Note: the PDK is modified. The flow below ran on ASAP7 with modified .lib files, in which the cells' delays, pin capacitances and power were randomly rescaled. The results are therefore not those of the original ASAP7. The other PDK files (.lef, .gds, wire RC) are unchanged.

<file path="src/rtl/puf_soc_pkg.sv">
// puf_soc_pkg: shared types and defaults for the PUF challenge path (CHECK state exists only with PUF_DEFRAMER_PARITY_EN)
package puf_soc_pkg;
  localparam int FRAM_SIZE_DEF = 32;
  localparam int CNT_BIT_SIZE_DEF = 6;
  localparam logic NORM_MOD = 1'b0;
  localparam logic DEBUG_MOD = 1'b1;
`ifdef PUF_DEFRAMER_PARITY_EN
  typedef enum logic [1:0] {IDLE, RECV, HOLD, CHECK} state_t;
`else
  typedef enum logic [1:0] {IDLE, RECV, HOLD} state_t;
`endif
endpackage

</file>
<file path="src/rtl/puf_chal_deframer_if.sv">
// puf_chal_deframer_if: serial rx bus from host plus parallel challenge handshake to the PUF core
interface puf_chal_deframer_if #(parameter int FRAM_SIZE = puf_soc_pkg::FRAM_SIZE_DEF) ();
  logic i_rx_valid;
  logic i_rx_data;
  logic o_rx_ready;
  logic [FRAM_SIZE-1:0] o_chal_data;
  logic o_chal_valid;
  logic i_chal_ready;
  modport master (output i_rx_valid, i_rx_data, i_chal_ready, input o_rx_ready, o_chal_data, o_chal_valid);
  modport slave (input i_rx_valid, i_rx_data, i_chal_ready, output o_rx_ready, o_chal_data, o_chal_valid);
endinterface

</file>
<file path="src/rtl/puf_chal_deframer.sv">
// puf_chal_deframer: assembles a serial challenge into a FRAM_SIZE-bit frame; PUF_DEFRAMER_PARITY_EN adds a trailing even-parity bit check
module puf_chal_deframer #(
  parameter int FRAM_SIZE = puf_soc_pkg::FRAM_SIZE_DEF,
  parameter int CNT_BIT_SIZE = puf_soc_pkg::CNT_BIT_SIZE_DEF,
  parameter logic NORM_MOD = puf_soc_pkg::NORM_MOD,
  parameter logic DEBUG_MOD = puf_soc_pkg::DEBUG_MOD
) (
  input  logic clk,
  input  logic rst_n,
  input  logic i_start,
  input  logic i_op_mode,
  puf_chal_deframer_if.slave bus,
  output logic o_busy,
  output logic o_err
);
  import puf_soc_pkg::*;
  state_t state, state_n;
  logic [CNT_BIT_SIZE-1:0] cnt;
  logic [FRAM_SIZE-1:0] shreg;
  logic mode_q, err_n, accept, last;
  assign accept = bus.i_rx_valid && bus.o_rx_ready;
  assign last = cnt == CNT_BIT_SIZE'(FRAM_SIZE - 1);
  assign bus.o_chal_data = shreg;
  always_ff @(posedge clk or negedge rst_n)
    if (!rst_n) state <= IDLE;
    else state <= state_n;
  always_comb begin
    state_n = state;
    err_n = 1'b0;
    bus.o_rx_ready = 1'b0;
    bus.o_chal_valid = 1'b0;
    o_busy = state != IDLE;
    case (state)
      IDLE: state_n = i_start ? RECV : IDLE;
      RECV: begin
        bus.o_rx_ready = 1'b1;
`ifdef PUF_DEFRAMER_PARITY_EN
        if (accept && last) state_n = CHECK;
`else
        if (accept && last) state_n = HOLD;
`endif
      end
`ifdef PUF_DEFRAMER_PARITY_EN
      CHECK: begin
        bus.o_rx_ready = 1'b1;
        if (accept) begin
          state_n = (bus.i_rx_data == ^shreg) ? HOLD : IDLE;
          err_n = bus.i_rx_data != ^shreg;
        end
      end
`endif
      HOLD: begin
        bus.o_chal_valid = 1'b1;
        state_n = bus.i_chal_ready ? IDLE : HOLD;
      end
      default: state_n = IDLE;
    endcase
    if (i_start && state != IDLE) err_n = 1'b1;
  end
  // Shift register only moves in RECV; HOLD and IDLE keep the last frame visible
  always_ff @(posedge clk or negedge rst_n)
    if (!rst_n) begin
      cnt <= '0;
      shreg <= '0;
      mode_q <= NORM_MOD;
      o_err <= 1'b0;
    end else begin
      o_err <= err_n;
      if (state == IDLE && i_start) begin
        cnt <= '0;
        shreg <= '0;
        mode_q <= i_op_mode;
      end else if (state == RECV && accept) begin
        cnt <= cnt + CNT_BIT_SIZE'(1);
        shreg <= (mode_q == DEBUG_MOD) ? shreg | (FRAM_SIZE'(bus.i_rx_data) << cnt)
                                       : {shreg[FRAM_SIZE-2:0], bus.i_rx_data};
      end
    end
endmodule

</file>
<file path="src/flat_wrapper.sv">
// flat-port wrapper written by rule: the top's interface ports become plain ports
module puf_chal_deframer_flat import puf_soc_pkg::*;
#(
  parameter int FRAM_SIZE = puf_soc_pkg::FRAM_SIZE_DEF,
  parameter int CNT_BIT_SIZE = puf_soc_pkg::CNT_BIT_SIZE_DEF,
  parameter logic NORM_MOD = puf_soc_pkg::NORM_MOD,
  parameter logic DEBUG_MOD = puf_soc_pkg::DEBUG_MOD
)
  (clk, rst_n, i_start, i_op_mode, o_busy, o_err, bus_i_rx_valid, bus_i_rx_data, bus_i_chal_ready, bus_o_rx_ready, bus_o_chal_data, bus_o_chal_valid);
  puf_chal_deframer_if #(.FRAM_SIZE(FRAM_SIZE)) bus_i ();
  input  logic clk;
  input  logic rst_n;
  input  logic i_start;
  input  logic i_op_mode;
  output logic o_busy;
  output logic o_err;
  input wire logic [$bits(bus_i.i_rx_valid)-1:0] bus_i_rx_valid;
  input wire logic [$bits(bus_i.i_rx_data)-1:0] bus_i_rx_data;
  input wire logic [$bits(bus_i.i_chal_ready)-1:0] bus_i_chal_ready;
  output wire logic [$bits(bus_i.o_rx_ready)-1:0] bus_o_rx_ready;
  output wire logic [$bits(bus_i.o_chal_data)-1:0] bus_o_chal_data;
  output wire logic [$bits(bus_i.o_chal_valid)-1:0] bus_o_chal_valid;
  assign bus_i.i_rx_valid = bus_i_rx_valid;
  assign bus_i.i_rx_data = bus_i_rx_data;
  assign bus_i.i_chal_ready = bus_i_chal_ready;
  assign bus_o_rx_ready = bus_i.o_rx_ready;
  assign bus_o_chal_data = bus_i.o_chal_data;
  assign bus_o_chal_valid = bus_i.o_chal_valid;
  puf_chal_deframer #(.FRAM_SIZE(FRAM_SIZE), .CNT_BIT_SIZE(CNT_BIT_SIZE), .NORM_MOD(NORM_MOD), .DEBUG_MOD(DEBUG_MOD)) u_core (.clk(clk), .rst_n(rst_n), .i_start(i_start), .i_op_mode(i_op_mode), .bus(bus_i), .o_busy(o_busy), .o_err(o_err));
endmodule
</file>
<file path="config.mk">
export PLATFORM = asap7
export DESIGN_NAME = puf_chal_deframer_flat
export DESIGN_NICKNAME = d
export VERILOG_FILES = /design/src/rtl/puf_soc_pkg.sv /design/src/rtl/puf_chal_deframer_if.sv /design/src/rtl/puf_chal_deframer.sv /design/src/flat_wrapper.sv
export SDC_FILE = /design/constraint.sdc
export NUM_CORES = 1
export LEC_CHECK = 0
export BUFFER_PORTS_ARGS = -buffer_cell BUFx2_ASAP7_75t_R
export CAP_MARGIN = 10
export CORE_UTILIZATION = 29
export CORNER = WC
export DETAILED_ROUTE_END_ITERATION = 8
export GPL_ROUTABILITY_DRIVEN = 1
export GPL_TIMING_DRIVEN = 0
export HOLD_SLACK_MARGIN = 3.0
export PLACE_DENSITY = 0.49
export RECOVER_POWER = 50
export SETUP_SLACK_MARGIN = 2.0
export SLEW_MARGIN = 10
export SYNTH_ARGS = -nofsm -noshare
export SYNTH_HDL_FRONTEND = slang
export SYNTH_SLANG_ARGS = --single-unit
export WC_NLDM_LIB_FILES = /design/modified/asap7sc7p5t_AO_RVT_SS_nldm_211120.lib /design/modified/asap7sc7p5t_INVBUF_RVT_SS_nldm_220122.lib /design/modified/asap7sc7p5t_OA_RVT_SS_nldm_211120.lib /design/modified/asap7sc7p5t_SIMPLE_RVT_SS_nldm_211120.lib /design/modified/asap7sc7p5t_SEQ_RVT_SS_nldm_220123.lib
</file>
<file path="constraint.sdc">
# times in ps, capacitances in fF
create_clock -name clk -period 1470 [get_ports clk]
set_input_delay 147 -clock clk [delete_from_list [all_inputs] [get_ports clk]]
set_output_delay 147 -clock clk [all_outputs]
set_load 1 [all_outputs]
</file>
<file path="asap7_excerpts/config.mk">
# Some lines of asap7/config.mk
# The design's config.mk overrides what is set with ?=.
export DONT_USE_CELLS          = *x1p*_ASAP7* *xp*_ASAP7*
export DONT_USE_CELLS          += SDF* ICG*
export MIN_ROUTING_LAYER       ?= M2
export MIN_CLK_ROUTING_LAYER   ?= M4
export MAX_ROUTING_LAYER       ?= M7
</file>
<file path="asap7_excerpts/tech.lef">
# Some lines of asap7/lef/asap7_tech_1x_201209.lef
LAYER M2
  TYPE ROUTING ;
  DIRECTION HORIZONTAL ;
  WIDTH 0.018 ;
  PITCH 0.045 0.036 ;
END M2
LAYER M3
  TYPE ROUTING ;
  DIRECTION VERTICAL ;
  PITCH 0.036 ;
  WIDTH 0.018 ;
END M3
LAYER M4
  TYPE ROUTING ;
  DIRECTION HORIZONTAL ;
  PITCH 0.048 ;
  WIDTH 0.024 ;
END M4
LAYER M5
  TYPE ROUTING ;
  DIRECTION VERTICAL ;
  PITCH 0.048 ;
  WIDTH 0.024 ;
END M5
LAYER M6
  TYPE ROUTING ;
  DIRECTION HORIZONTAL ;
  PITCH 0.064 ;
  WIDTH 0.032 ;
END M6
LAYER M7
  TYPE ROUTING ;
  DIRECTION VERTICAL ;
  PITCH 0.064 ;
  WIDTH 0.032 ;
  TYPE ROUTING ;
  DIRECTION VERTICAL ;
END M7
# Some lines of asap7/lef/asap7sc7p5t_28_R_1x_220121a.lef
SITE asap7sc7p5t
  CLASS CORE ;
  SIZE 0.054 BY 0.270 ;
END asap7sc7p5t
</file>
<file path="asap7_excerpts/setRC.tcl">
# Some lines of asap7/setRC.tcl
# kohm/um and fF/um, for estimates until the routed wires are extracted.
set_layer_rc -layer M2 -resistance 4.62311E-02 -capacitance 1.84542E-01
set_layer_rc -layer M3 -resistance 3.63251E-02 -capacitance 1.53955E-01
set_layer_rc -layer M4 -resistance 2.03083E-02 -capacitance 1.89434E-01
set_layer_rc -layer M5 -resistance 1.93005E-02 -capacitance 1.71593E-01
set_layer_rc -layer M6 -resistance 1.18619E-02 -capacitance 1.76146E-01
set_layer_rc -layer M7 -resistance 1.25311E-02 -capacitance 1.47030E-01
set_wire_rc -signal -resistance 3.23151E-02 -capacitance 1.73323E-01
set_wire_rc -clock -resistance 5.13971E-02 -capacitance 1.44549E-01
</file>
<file path="asap7_excerpts/modified/cells.lib">
/* modified .lib (not the original values) */
/* Excerpt of the modified library that the flow read. Cells: for some kinds of gate, the type with
   the most instances after synthesis (run 1). Some cells of the worst setup path after synthesis
   (run 1) are included. Delay tables are given for some arcs of that path, cut to the rows and
   columns near its slews and loads. Where several tables fit an arc's edges, the slowest sets its
   delay; tables that set no delay on this path are left out. Further tables are examples, with
   their first few index points only. All files have the units and conditions of the first.
   Everything else is left out. */
/* /design/modified/asap7sc7p5t_AO_RVT_SS_nldm_211120.lib (modified) */
library (asap7sc7p5t_AO_RVT_SS_nldm_211120) {
  delay_model : table_lookup;
  capacitive_load_unit (1,ff);
  leakage_power_unit : "1pW";
  time_unit : "1ps";
  voltage_unit : "1V";
  nom_voltage : 0.63;
  lu_table_template (delay_template_7x7_x1) {
    variable_1 : input_net_transition;
    variable_2 : total_output_net_capacitance;
  }
  power_lut_template (power_template_7x7_x1) {
    variable_1 : input_transition_time;
    variable_2 : total_output_net_capacitance;
  }
  cell (AO21x1_ASAP7_75t_R) {
    area : 0.08748;
    leakage_power () {
      value : 957.342;
    }
    pin (Y) {
      direction : output;
      function : "(A1 * A2) + (B)";
      internal_power () {
        related_pin : "B";
        when : "(!A1 * !A2)";
        rise_power (power_template_7x7_x1) {
          index_1 ("5, 10, 20");
          index_2 ("0.72, 1.44");
          values ( \
            "0.120548, 0.124503", \
            "0.117057, 0.121164", \
            "0.110636, 0.114271" \
          );
        }
      }
    }
    pin (A1) {
      direction : input;
      capacitance : 0.509361;
    }
    pin (A2) {
      direction : input;
      capacitance : 0.522969;
    }
    pin (B) {
      direction : input;
      capacitance : 0.52385;
    }
  }
  cell (AO32x1_ASAP7_75t_R) {
    area : 0.11664;
    pin (Y) {
      direction : output;
      function : "(A1 * A2 * A3) + (B1 * B2)";
      timing () {
        related_pin : "A3";
        timing_sense : positive_unate;
        timing_type : combinational;
        when : "(A1 * A2 * B1 * !B2)";
        cell_fall (delay_template_7x7_x1) {
          index_1 ("40, 80, 160");
          index_2 ("0.72, 1.44, 2.88");
          values ( \
            "52.969, 58.2137, 66.8943", \
            "62.1798, 67.5378, 76.1972", \
            "75.4316, 81.1016, 90.2413" \
          );
        }
      }
    }
    pin (A1) {
      direction : input;
      capacitance : 0.462308;
    }
    pin (A2) {
      direction : input;
      capacitance : 0.379025;
    }
    pin (A3) {
      direction : input;
      capacitance : 0.426842;
    }
    pin (B1) {
      direction : input;
      capacitance : 0.411238;
    }
    pin (B2) {
      direction : input;
      capacitance : 0.369363;
    }
  }
}
/* /design/modified/asap7sc7p5t_INVBUF_RVT_SS_nldm_220122.lib (modified) */
library (asap7sc7p5t_INVBUF_RVT_SS_nldm_211120) {
  lu_table_template (delay_template_7x7_x1) {
    variable_1 : input_net_transition;
    variable_2 : total_output_net_capacitance;
  }
  power_lut_template (power_template_7x7_x1) {
    variable_1 : input_transition_time;
    variable_2 : total_output_net_capacitance;
  }
  cell (BUFx2_ASAP7_75t_R) {
    area : 0.0729;
    leakage_power () {
      value : 1188.12;
    }
    pin (Y) {
      direction : output;
      function : "A";
    }
    pin (A) {
      direction : input;
      capacitance : 0.471045;
    }
  }
  cell (BUFx3_ASAP7_75t_R) {
    area : 0.08748;
    pin (Y) {
      direction : output;
      function : "A";
      timing () {
        related_pin : "A";
        timing_sense : positive_unate;
        timing_type : combinational;
        cell_fall (delay_template_7x7_x1) {
          index_1 ("10, 20, 40");
          index_2 ("1.44, 2.88, 5.76");
          values ( \
            "43.3485, 48.9023, 58.1524", \
            "49.3417, 54.9011, 64.1739", \
            "60.7443, 66.2614, 75.5691" \
          );
        }
      }
    }
    pin (A) {
      direction : input;
      capacitance : 0.546568;
    }
  }
  cell (INVx1_ASAP7_75t_R) {
    area : 0.04374;
    leakage_power () {
      value : 346.507;
    }
    pin (Y) {
      direction : output;
      function : "!A";
      timing () {
        related_pin : "A";
        timing_sense : negative_unate;
        timing_type : combinational;
        cell_rise (delay_template_7x7_x1) {
          index_1 ("5, 10");
          index_2 ("0.72, 1.44");
          values ( \
            "11.1284, 16.3781", \
            "13.1102, 18.3961" \
          );
        }
      }
      internal_power () {
        related_pin : "A";
        rise_power (power_template_7x7_x1) {
          index_1 ("5, 10, 20");
          index_2 ("0.72, 1.44, 2.88");
          values ( \
            "0.0968372, 0.0983321, 0.0993948", \
            "0.094069, 0.0961998, 0.0974525", \
            "0.0908971, 0.0923703, 0.0939401" \
          );
        }
      }
    }
    pin (A) {
      direction : input;
      capacitance : 0.509314;
    }
  }
}
/* /design/modified/asap7sc7p5t_OA_RVT_SS_nldm_211120.lib (modified) */
library (asap7sc7p5t_OA_RVT_SS_nldm_211120) {
  lu_table_template (delay_template_7x7_x1) {
    variable_1 : input_net_transition;
    variable_2 : total_output_net_capacitance;
  }
  cell (OA22x2_ASAP7_75t_R) {
    area : 0.1458;
    leakage_power () {
      value : 2172.48;
    }
    pin (Y) {
      direction : output;
      function : "(A1 * B1) + (A1 * B2) + (A2 * B1) + (A2 * B2)";
      timing () {
        related_pin : "A1";
        timing_sense : positive_unate;
        timing_type : combinational;
        cell_rise (delay_template_7x7_x1) {
          index_1 ("5, 10");
          index_2 ("1.44, 2.88, 5.76");
          values ( \
            "34.4424, 40.7971, 51.8797", \
            "36.1168, 42.4963, 53.5609" \
          );
        }
      }
    }
    pin (A1) {
      direction : input;
      capacitance : 0.434738;
    }
    pin (A2) {
      direction : input;
      capacitance : 0.467547;
    }
    pin (B1) {
      direction : input;
      capacitance : 0.396245;
    }
    pin (B2) {
      direction : input;
      capacitance : 0.441472;
    }
  }
}
/* /design/modified/asap7sc7p5t_SIMPLE_RVT_SS_nldm_211120.lib (modified) */
library (asap7sc7p5t_SIMPLE_RVT_SS_nldm_211120) {
  lu_table_template (delay_template_7x7_x1) {
    variable_1 : input_net_transition;
    variable_2 : total_output_net_capacitance;
  }
  cell (AND3x1_ASAP7_75t_R) {
    area : 0.08748;
    leakage_power () {
      value : 799.134;
    }
    pin (Y) {
      direction : output;
      function : "(A * B * C)";
      timing () {
        related_pin : "A";
        timing_sense : positive_unate;
        timing_type : combinational;
        cell_rise (delay_template_7x7_x1) {
          index_1 ("5, 10");
          index_2 ("0.72, 1.44, 2.88");
          values ( \
            "30.7448, 36.3378, 46.0407", \
            "31.9054, 37.4653, 47.196" \
          );
        }
      }
    }
    pin (A) {
      direction : input;
      capacitance : 0.576101;
    }
    pin (B) {
      direction : input;
      capacitance : 0.53669;
    }
    pin (C) {
      direction : input;
      capacitance : 0.53586;
    }
  }
  cell (NAND2x1_ASAP7_75t_R) {
    area : 0.08748;
    leakage_power () {
      value : 693.532;
    }
    pin (Y) {
      direction : output;
      function : "(!A) + (!B)";
      timing () {
        related_pin : "A";
        timing_sense : negative_unate;
        timing_type : combinational;
        cell_rise (delay_template_7x7_x1) {
          index_1 ("5, 10");
          index_2 ("0.72, 1.44, 2.88");
          values ( \
            "22.4933, 29.6257, 43.5898", \
            "24.9641, 32.1576, 46.1797" \
          );
        }
      }
    }
    pin (A) {
      direction : input;
      capacitance : 0.693674;
    }
    pin (B) {
      direction : input;
      capacitance : 0.693333;
    }
  }
  cell (NOR2x1_ASAP7_75t_R) {
    area : 0.08748;
    leakage_power () {
      value : 770.942;
    }
    pin (Y) {
      direction : output;
      function : "(!A * !B)";
      timing () {
        related_pin : "A";
        timing_sense : negative_unate;
        timing_type : combinational;
        cell_rise (delay_template_7x7_x1) {
          index_1 ("5, 10");
          index_2 ("0.72, 1.44, 2.88");
          values ( \
            "24.1243, 32.169, 48.0828", \
            "26.9479, 35.0522, 51.0314" \
          );
        }
      }
    }
    pin (A) {
      direction : input;
      capacitance : 0.82738;
    }
    pin (B) {
      direction : input;
      capacitance : 0.840976;
    }
  }
  cell (OR2x2_ASAP7_75t_R) {
    area : 0.08748;
    pin (Y) {
      direction : output;
      function : "(A) + (B)";
      timing () {
        related_pin : "B";
        timing_sense : positive_unate;
        timing_type : combinational;
        cell_fall (delay_template_7x7_x1) {
          index_1 ("80, 160");
          index_2 ("1.44, 2.88");
          values ( \
            "98.3272, 108.038", \
            "121.738, 131.997" \
          );
        }
      }
    }
    pin (A) {
      direction : input;
      capacitance : 0.439922;
    }
    pin (B) {
      direction : input;
      capacitance : 0.452744;
    }
  }
  cell (OR3x1_ASAP7_75t_R) {
    area : 0.08748;
    pin (Y) {
      direction : output;
      function : "(A) + (B) + (C)";
      timing () {
        related_pin : "C";
        timing_sense : positive_unate;
        timing_type : combinational;
        cell_fall (delay_template_7x7_x1) {
          index_1 ("40, 80, 160");
          index_2 ("0.72, 1.44");
          values ( \
            "89.4311, 99.3019", \
            "99.9923, 110.249", \
            "114.48, 125.442" \
          );
        }
      }
    }
    pin (A) {
      direction : input;
      capacitance : 0.510736;
    }
    pin (B) {
      direction : input;
      capacitance : 0.47514;
    }
    pin (C) {
      direction : input;
      capacitance : 0.475624;
    }
  }
  cell (OR5x1_ASAP7_75t_R) {
    area : 0.11664;
    leakage_power () {
      value : 645.99;
    }
    pin (Y) {
      direction : output;
      function : "(A) + (B) + (C) + (D) + (E)";
    }
    pin (A) {
      direction : input;
      capacitance : 0.449244;
    }
    pin (B) {
      direction : input;
      capacitance : 0.404307;
    }
    pin (C) {
      direction : input;
      capacitance : 0.40287;
    }
    pin (D) {
      direction : input;
      capacitance : 0.404061;
    }
    pin (E) {
      direction : input;
      capacitance : 0.438653;
    }
  }
  cell (TIEHIx1_ASAP7_75t_R) {
    area : 0.04374;
    leakage_power () {
      value : 0.54169;
    }
    pin (H) {
      direction : output;
      function : "1";
    }
  }
  cell (XNOR2x2_ASAP7_75t_R) {
    area : 0.16038;
    leakage_power () {
      value : 1508.78;
    }
    pin (Y) {
      direction : output;
      function : "(A * B) + (!A * !B)";
      timing () {
        related_pin : "A";
        timing_sense : positive_unate;
        timing_type : combinational;
        when : "B";
        cell_rise (delay_template_7x7_x1) {
          index_1 ("5, 10");
          index_2 ("1.44, 2.88, 5.76");
          values ( \
            "42.5382, 50.3886, 63.9528", \
            "44.3036, 52.1568, 65.7223" \
          );
        }
      }
    }
    pin (A) {
      direction : input;
      capacitance : 0.739797;
    }
    pin (B) {
      direction : input;
      capacitance : 0.704209;
    }
  }
}
/* /design/modified/asap7sc7p5t_SEQ_RVT_SS_nldm_220123.lib (modified) */
library (asap7sc7p5t_SEQ_RVT_SS_nldm_220123) {
  lu_table_template (delay_template_7x7) {
    variable_1 : input_net_transition;
    variable_2 : total_output_net_capacitance;
  }
  power_lut_template (passive_power_template_7x1) {
    variable_1 : input_transition_time;
  }
  cell (DFFASRHQNx1_ASAP7_75t_R) {
    area : 0.37908;
    leakage_power () {
      value : 3043.34;
    }
    pin (QN) {
      direction : output;
      function : "IQN";
      timing () {
        related_pin : "CLK";
        timing_sense : non_unate;
        timing_type : rising_edge;
        cell_fall (delay_template_7x7) {
          index_1 ("5, 10, 20");
          index_2 ("2.88, 5.76");
          values ( \
            "132.984, 159.288", \
            "135.36, 161.646", \
            "140.074, 166.372" \
          );
        }
      }
    }
    pin (CLK) {
      direction : input;
      capacitance : 0.442662;
      internal_power () {
        when : "(!D * !RESETN * !SETN * !QN)";
        rise_power (passive_power_template_7x1) {
          index_1 ("5, 10, 20");
          values ( \
            "0.186796, 0.185412, 0.183221" \
          );
        }
      }
    }
    pin (D) {
      direction : input;
      capacitance : 0.538367;
    }
    pin (RESETN) {
      direction : input;
      capacitance : 0.718106;
    }
    pin (SETN) {
      direction : input;
      capacitance : 1.04694;
    }
    ff (IQN,IQNN) {
      clear : "!SETN";
      clocked_on : "CLK";
      next_state : "!D";
      preset : "!RESETN";
    }
  }
}
</file>
# results with the modified .lib
The excerpt's cells in the synthesized netlist (run 1)
Cells by type: INVx1 (count 45, total area 1.968 um^2); DFFASRHQNx1 (count 42, total area 15.921 um^2); AO21x1 (count 36, total area 3.149 um^2); BUFx2 (count 24, total area 1.750 um^2); AND3x1 (count 12, total area 1.050 um^2); NAND2x1 (count 4, total area 0.350 um^2); XNOR2x2 (count 2, total area 0.321 um^2); AO32x1 (count 2, total area 0.233 um^2); NOR2x1 (count 2, total area 0.175 um^2); OA22x2 (count 1, total area 0.146 um^2); OR5x1 (count 1, total area 0.117 um^2); BUFx3 (count 1, total area 0.087 um^2); OR2x2 (count 1, total area 0.087 um^2); OR3x1 (count 1, total area 0.087 um^2); TIEHIx1 (count 1, total area 0.044 um^2); types not in the excerpt (8) (count 81, total area 13.676 um^2); all cells (count 256, total area 39.162 um^2).

Worst setup path after synthesis (run 1), arc by arc
No wires, ideal clock.

Kind: reg2reg. Clock arrival at the launching flip-flop: 0.0 ps.

Arcs: DFFASRHQNx1 (pins CLK->QN, transitions rise->fall, slew at the input 0.0 ps, output load 3.38 fF, arc delay 135.2 ps); OR2x2 (pins B->Y, transitions fall->fall, slew at the input 82.9 ps, output load 0.44 fF, arc delay 92.4 ps); OR5x1 (pins E->Y, transitions fall->fall, slew at the input 27.4 ps, output load 2.39 fF, arc delay 159.8 ps); OR3x1 (pins C->Y, transitions fall->fall, slew at the input 79.9 ps, output load 0.95 fF, arc delay 103.3 ps); AO32x1 (pins A3->Y, transitions fall->fall, slew at the input 40.3 ps, output load 0.55 fF, arc delay 51.8 ps); BUFx3 (pins A->Y, transitions fall->fall, slew at the input 17.8 ps, output load 0.53 fF, arc delay 44.5 ps).

Data arrival time: 587.0 ps. Data required time: 1453.8 ps. Slack: 866.8 ps.

# results with the modified .lib
==> results.yml, run 1 <==
global_routing:
  grt_max_degree: 16
  grt_pass1_vias: 2705
  grt_usage_pct: 6.44
  grt_pass1_wl_mm: 1.46
  grt_overflow: 0
drt:
  drt-initial-drc-count: 62
  detailroute.wirelength.m3_um: 450
  drt_pass1_iterations: 4
  m2Wirelength_um: 399
  wl_per_cell_um: 2.15
  final_antenna_net_count: 0
  vias: 2899
  postRouteWirelength_um: 932
  drcViolationCount: 0
  vias_per_cell: 6.68
  routed-wl-m4_um: 56
worst_setup_path:
  timing.rr.end: "u_core.cnt[5]"
  start_kind: "register"
  r2r-start: "u_core.cnt[1]"
  ff2ff_path_depth: 5
  cp.arrival_ps: 504
  end_kind: "primary output"
  path_max_fanout: 10
  crit_start: "u_core.state[1]"
  critPathCapture: "o_busy"
  r2r_slack_ps: 845
  cp.required_ps: 1323
  crit_type: "reg -> out"
floorplan:
  rows: 42
  core-area_sq_um: 131
  die_h_um: 13.6
  io-pin-count: 43
  die_width_um: 13.6
  die_area_sq_um: 186
  floorplan.initialDensity_pct: 29.9
clocking:
  clock_path_buffers: 2
  cts_tree: "built"
  cts_buffers: 5
  clkTransAtPathRegs_ps: 60
  clock-sinks: 42
  cts_setup_buffers: 0
  clockRootBuffer: "BUFx4"
  clkLatencyLatePin_ps: 145
  h-tree-depth: 2
synth:
  yosysMostFrequentCell: "INVx1"
  syn_area_sq_um: 39.2
  synth_cells: 256
  ys_warn_count: 1
  synth_flop_cell: "DFFASRHQNx1"
  synthDominantCellAreaShare_pct: 40.7
  synth.distinct_cells: 23
  yosysSeqAreaShare_pct: 40.7
  synth-seq-cells: 42
  synth_top_cells_by_area: "DFFASRHQNx1, AOI221x1, AOI211x1"
  synth.avg_cell_area_sq_um: 0.153
  yosys-top-cells-count: "INVx1, DFFASRHQNx1, AO21x1, AOI211x1, AOI221x1"
  synth.largest_area_cell: "DFFASRHQNx1"
  ys_async_sr_fraction_pct: 100
finish:
  multiInputGateArea_sq_um: 19.4
  drive_gt1_share_pct: 26.0
  num_antenna_cells: 0
  area_growth_pct: 21.2
  nNetsFinal: 356
  finalNonFillerCells: 434
  regArea_sq_um: 15.9
  fill_cells: 678
power:
  p_int_uw: 93.4
  p_sw_uw: 64.9
  seqPwrFrac_pct: 29.3
  ir_drop_mv: 0.718
  switching_share_pct: 40.9
  cellPowerDensity_mw_per_mm2: 3340
  power_leakage_uw: 0.245
  pwr-share-clk_pct: 11.3
  combinationalPowerShare_pct: 59.5
sta:
  max-slew-margin-rel_pct: 44.2
  setup_viol: 0
  hold_violations: 0
  fin_crit_sh_pct: 44.3
  max_freq_mhz: 1540
  worstMarginPinSlew_ps: 179
  tns_ps: 0
  period_needed_ps: 651
  drv_slew: 0
  skew_ps: 8.87
  rsz0062_at_grt: "no"
status:
  outcome: "complete, no violations"
min_path:
  hp-start: "i_op_mode"
  whs_path_depth: 2
  holdCritPathClass: "in -> reg"
place:
  placed_cells: 425
  gp_congestion: 0.508
  numPortBuffers: 42
  post-dp-hpwl_um: 663
run:
  drv_cap: 0
## per-stage QoR
step | area [sq um] | util, % | total power, uW | setup WS [ps] | hold WS, ps
floorplan | 41.0 | - | 118 | 867 | 110
global placement | 46.5 | 35.5 | 141 | 844 | 115
detailed placement | 46.9 | 35.8 | 142 | 845 | 118
CTS | 47.7 | 36.4 | 161 | 813 | 5.26
global route | 47.5 | 36.2 | 167 | 790 | 25.7
finish | 47.5 | 36.2 | 159 | 819 | 37.1
## registers in the layout, summed over array words and instances (netlist names)
signal / count
u_core.cnt: 6
u_core.o_err: 1
u_core.state: 2
u_core.bus.o_chal_data: 32
u_core.mode_q: 1
## worst max-delay path, cell delays in order, from the launching register on
cell and delay (ps):
DFFASRHQNx1 131, BUFx2 100, NAND2x1 61, BUFx2 69
## per-layer routing
layer	vias up	share of wire [%]	track usage [%]
M1	1072	-	-
M2	1676	43	15.1
M3	121	48	12.6
M4	30	6.0	1.95
M5	0	2.8	1.87
M6	0	0	0
M7	-	0	0
## cells in the final DEF, fill, tap and decap left out, types with 2 or more instances in the layout
cell type	instances
AO32x1	2
XNOR2x2	2
AND2x2	8
BUFx2	70
AOI211x1	31
BUFx4	5
AND3x1	12
TIEHIx1	42
NOR2x1	2
AO21x1	36
NAND2x1	4
AOI221x1	31
AOI21x1	2
INVx1	45
AND4x1	6
DFFASRHQNx1	42
## cell families after synthesis
| logic type | after synthesis | synth area share [%] |
|---|---|---|
| AOI/OAI and AO/OA | 105 | 40.2 |
| xor gates and xnor gates | 2 | 0.819 |
| buffers and inverters | 70 | 9.72 |
| DFF | 42 | 40.7 |
| other | 1 | 0.112 |
| and+or+nand+nor | 36 | 8.53 |
## final cells by class
class	count	area share, %
multi-input cells	143	40.9
flip-flops and latches	42	33.5
repair buffers	45	6.91
well taps	84	5.16
inverters	45	4.15
plain buffers	25	3.87
tie cells	42	3.87
clock buffers	7	1.47
clock inverters	1	0.154
## what timing repair did
| action | CTS | global route |
|---|---|---|
| hold buffers | 0 | 1 |
| hold endpoints to repair | 0 | 14 |
| gates resized for setup | 0 | 0 |
## how the worst min path moves through the flow
| stage | end |
|---|---|
| after floorplan | u_core.bus.o_chal_data[31] |
| after global placement | u_core.bus.o_chal_data[31] |
| after detailed placement | u_core.bus.o_chal_data[31] |
| after CTS | u_core.bus.o_chal_data[31] |
| after global routing | u_core.mode_q |
| final | u_core.mode_q |
## power by group through the flow
stage               registers [uW]  clock network, uW  logic, uW
floorplan                     45.3                  0       72.4
global placement              46.9                  0       94.6
detailed placement            46.9                  0       95.5
CTS                           46.3               18.4       95.8
global route                  47.4               19.2        100
finish                        46.4               17.9       94.3
(Power assumes the default switching activity.)
==> run 2, diff against run 1 <==
==> constraint.sdc (replaced) <==
# times in ps, capacitances in fF
create_clock -name clk -period 650 [get_ports clk]
set_input_delay 65 -clock clk [delete_from_list [all_inputs] [get_ports clk]]
set_output_delay 65 -clock clk [all_outputs]
set_load 1 [all_outputs]
# results with the modified .lib
==> results.yml, run 2 (synthesis results as in run 1) <==
worst_setup_path:
  timing.rr.end: "u_core.cnt[5]"
  crit_family: "simple AND/OR/NAND/NOR gates"
  ff2ff_path_depth: 5
  path_max_fanout: 6
  cp_slowest_cell: "OR5x1"
  start_kind: "register"
  crit_buf_inv: 1
  worstPathCellList: "OR2x2 -> OR5x1 -> OR3x1 -> AO32x1 -> BUFx3"
  end_kind: "register"
  r2r-start: "u_core.cnt[1]"
  cp.arrival_ps: 776
  r2r_slack_ps: 26
  cpPeakStageDelay_ps: 165
  crit_type: "reg -> reg"
  cp.required_ps: 801
min_path:
  min_to: "u_core.state[0]"
  hp-start: "bus_i_rx_valid"
  holdCritPathClass: "in -> reg"
  whs_path_depth: 4
clocking:
  clkTransAtPathRegs_ps: 60
  cts_buffers: 5
  cts_tree: "built"
  post_cts_resized: 0
  clock_path_buffers: 2
  clockRootBuffer: "BUFx4"
  clock-sinks: 42
  cts_setup_buffers: 0
  ctsHoldBuffers: 7
  h-tree-depth: 2
  clkLatencyLatePin_ps: 145
finish:
  mostFrequentLayoutCell: "BUFx2"
  largest_register_ffs: 32
  num_antenna_cells: 0
  layout_common_cells: "BUFx2, INVx1, DFFASRHQNx1, TIEHIx1, AO21x1"
  fill_cells: 678
  nNetsFinal: 362
  multiInputGateArea_sq_um: 19.4
  drive_gt1_share_pct: 27.2
  area_growth_pct: 22.4
  regArea_sq_um: 15.9
drt:
  detailroute.wirelength.m3_um: 455
  vias_per_cell: 6.68
  m2Wirelength_um: 403
  wl_per_cell_um: 2.14
  drt-initial-drc-count: 62
  vias: 2941
  drcViolationCount: 0
  final_antenna_net_count: 0
  drt_pass1_iterations: 4
  routed-wl-m4_um: 54
  postRouteWirelength_um: 940
sta:
  setup_viol: 0
  period_needed_ps: 624
  skew_ps: 8.78
  whs_ps: 10.1
  worstMarginPinSlew_ps: 177
  hold_violations: 0
  max-slew-margin-rel_pct: 44.5
  fin_crit_sh_pct: 96.1
  drv_slew: 0
  max_freq_mhz: 1600
  rsz0062_at_grt: "no"
  tns_ps: 0
run:
  drv_cap: 0
global_routing:
  grt_usage_pct: 6.49
  grt_overflow: 0
  grt_max_degree: 16
  grt_pass1_wl_mm: 1.47
  grt_pass1_vias: 2739
floorplan:
  io-pin-count: 43
  die_area_sq_um: 186
  core-area_sq_um: 131
  die_h_um: 13.6
  rows: 42
  die_width_um: 13.6
  floorplan.initialDensity_pct: 29.9
place:
  numPortBuffers: 42
  post-dp-hpwl_um: 663
  gp_congestion: 0.508
power:
  cellPowerDensity_mw_per_mm2: 7490
  power_leakage_uw: 0.249
  ir_drop_mv: 1.62
status:
  outcome: "complete, no violations"
run 2: report_power, final:
group | internal (uW) | switching (uW) | total (uW) | leakage (uW)
sequential | 82.1 | 22.8 | 105 | 0.0718
combinational | 109 | 104 | 214 | 0.170
clock | 20.3 | 20.3 | 40.6 | 0.00750
run 2: worst max-delay path by stage:
stage	from	end	slack [ps]	cells past startpoint
after floorplan	u_core.cnt[1]	u_core.cnt[5]	47	5
after global placement	u_core.cnt[0]	u_core.cnt[5]	24	5
after detailed placement	u_core.cnt[1]	u_core.cnt[5]	25	5
after CTS	u_core.cnt[1]	u_core.cnt[5]	24	5
after global routing	u_core.cnt[1]	u_core.cnt[5]	6	5
final	u_core.cnt[1]	u_core.cnt[5]	26	5
run 2: layout make-up:
| type | count | share of cell area [%] |
|---|---|---|
| multi-input cells | 143 | 40.5 |
| flip-flops and latches | 42 | 33.2 |
| repair buffers | 51 | 7.82 |
| well taps | 84 | 5.11 |
| inverters | 45 | 4.11 |
| plain buffers | 25 | 3.83 |
| tie cells | 42 | 3.83 |
| clock buffers | 7 | 1.46 |
| clock inverters | 1 | 0.152 |
run 2: per-stage QoR:
stage | setup slack (ps) | instance area (sq um) | instances | utilization (%) | total power (uW)
final | 25.7 | 47.9 | 440 | 36.6 | 359
after global routing | 5.85 | 47.9 | 440 | 36.6 | 378
after CTS | 24.0 | 48.2 | 440 | 36.8 | 363
after detailed placement | 24.8 | 46.9 | 425 | 35.8 | 322
after global placement | 24.1 | 46.5 | 423 | 35.5 | 320
after floorplan | 46.8 | 41.0 | 297 | - | 266
run 2: worst min-delay path: stages:
cell     delay (ps)
BUFx2            44
AND3x1           38
NAND2x1          18
AO21x1           31
run 2: per-layer routing:
metal | part of all wire (%) | global-route usage, % | vias up
M7 | 0 | 0 | -
M5 | 2.9 | 1.87 | 0
M3 | 48 | 12.7 | 117
M2 | 43 | 15.1 | 1710
M4 | 5.7 | 1.97 | 30
M6 | 0 | 0 | 0
M1 | - | - | 1084
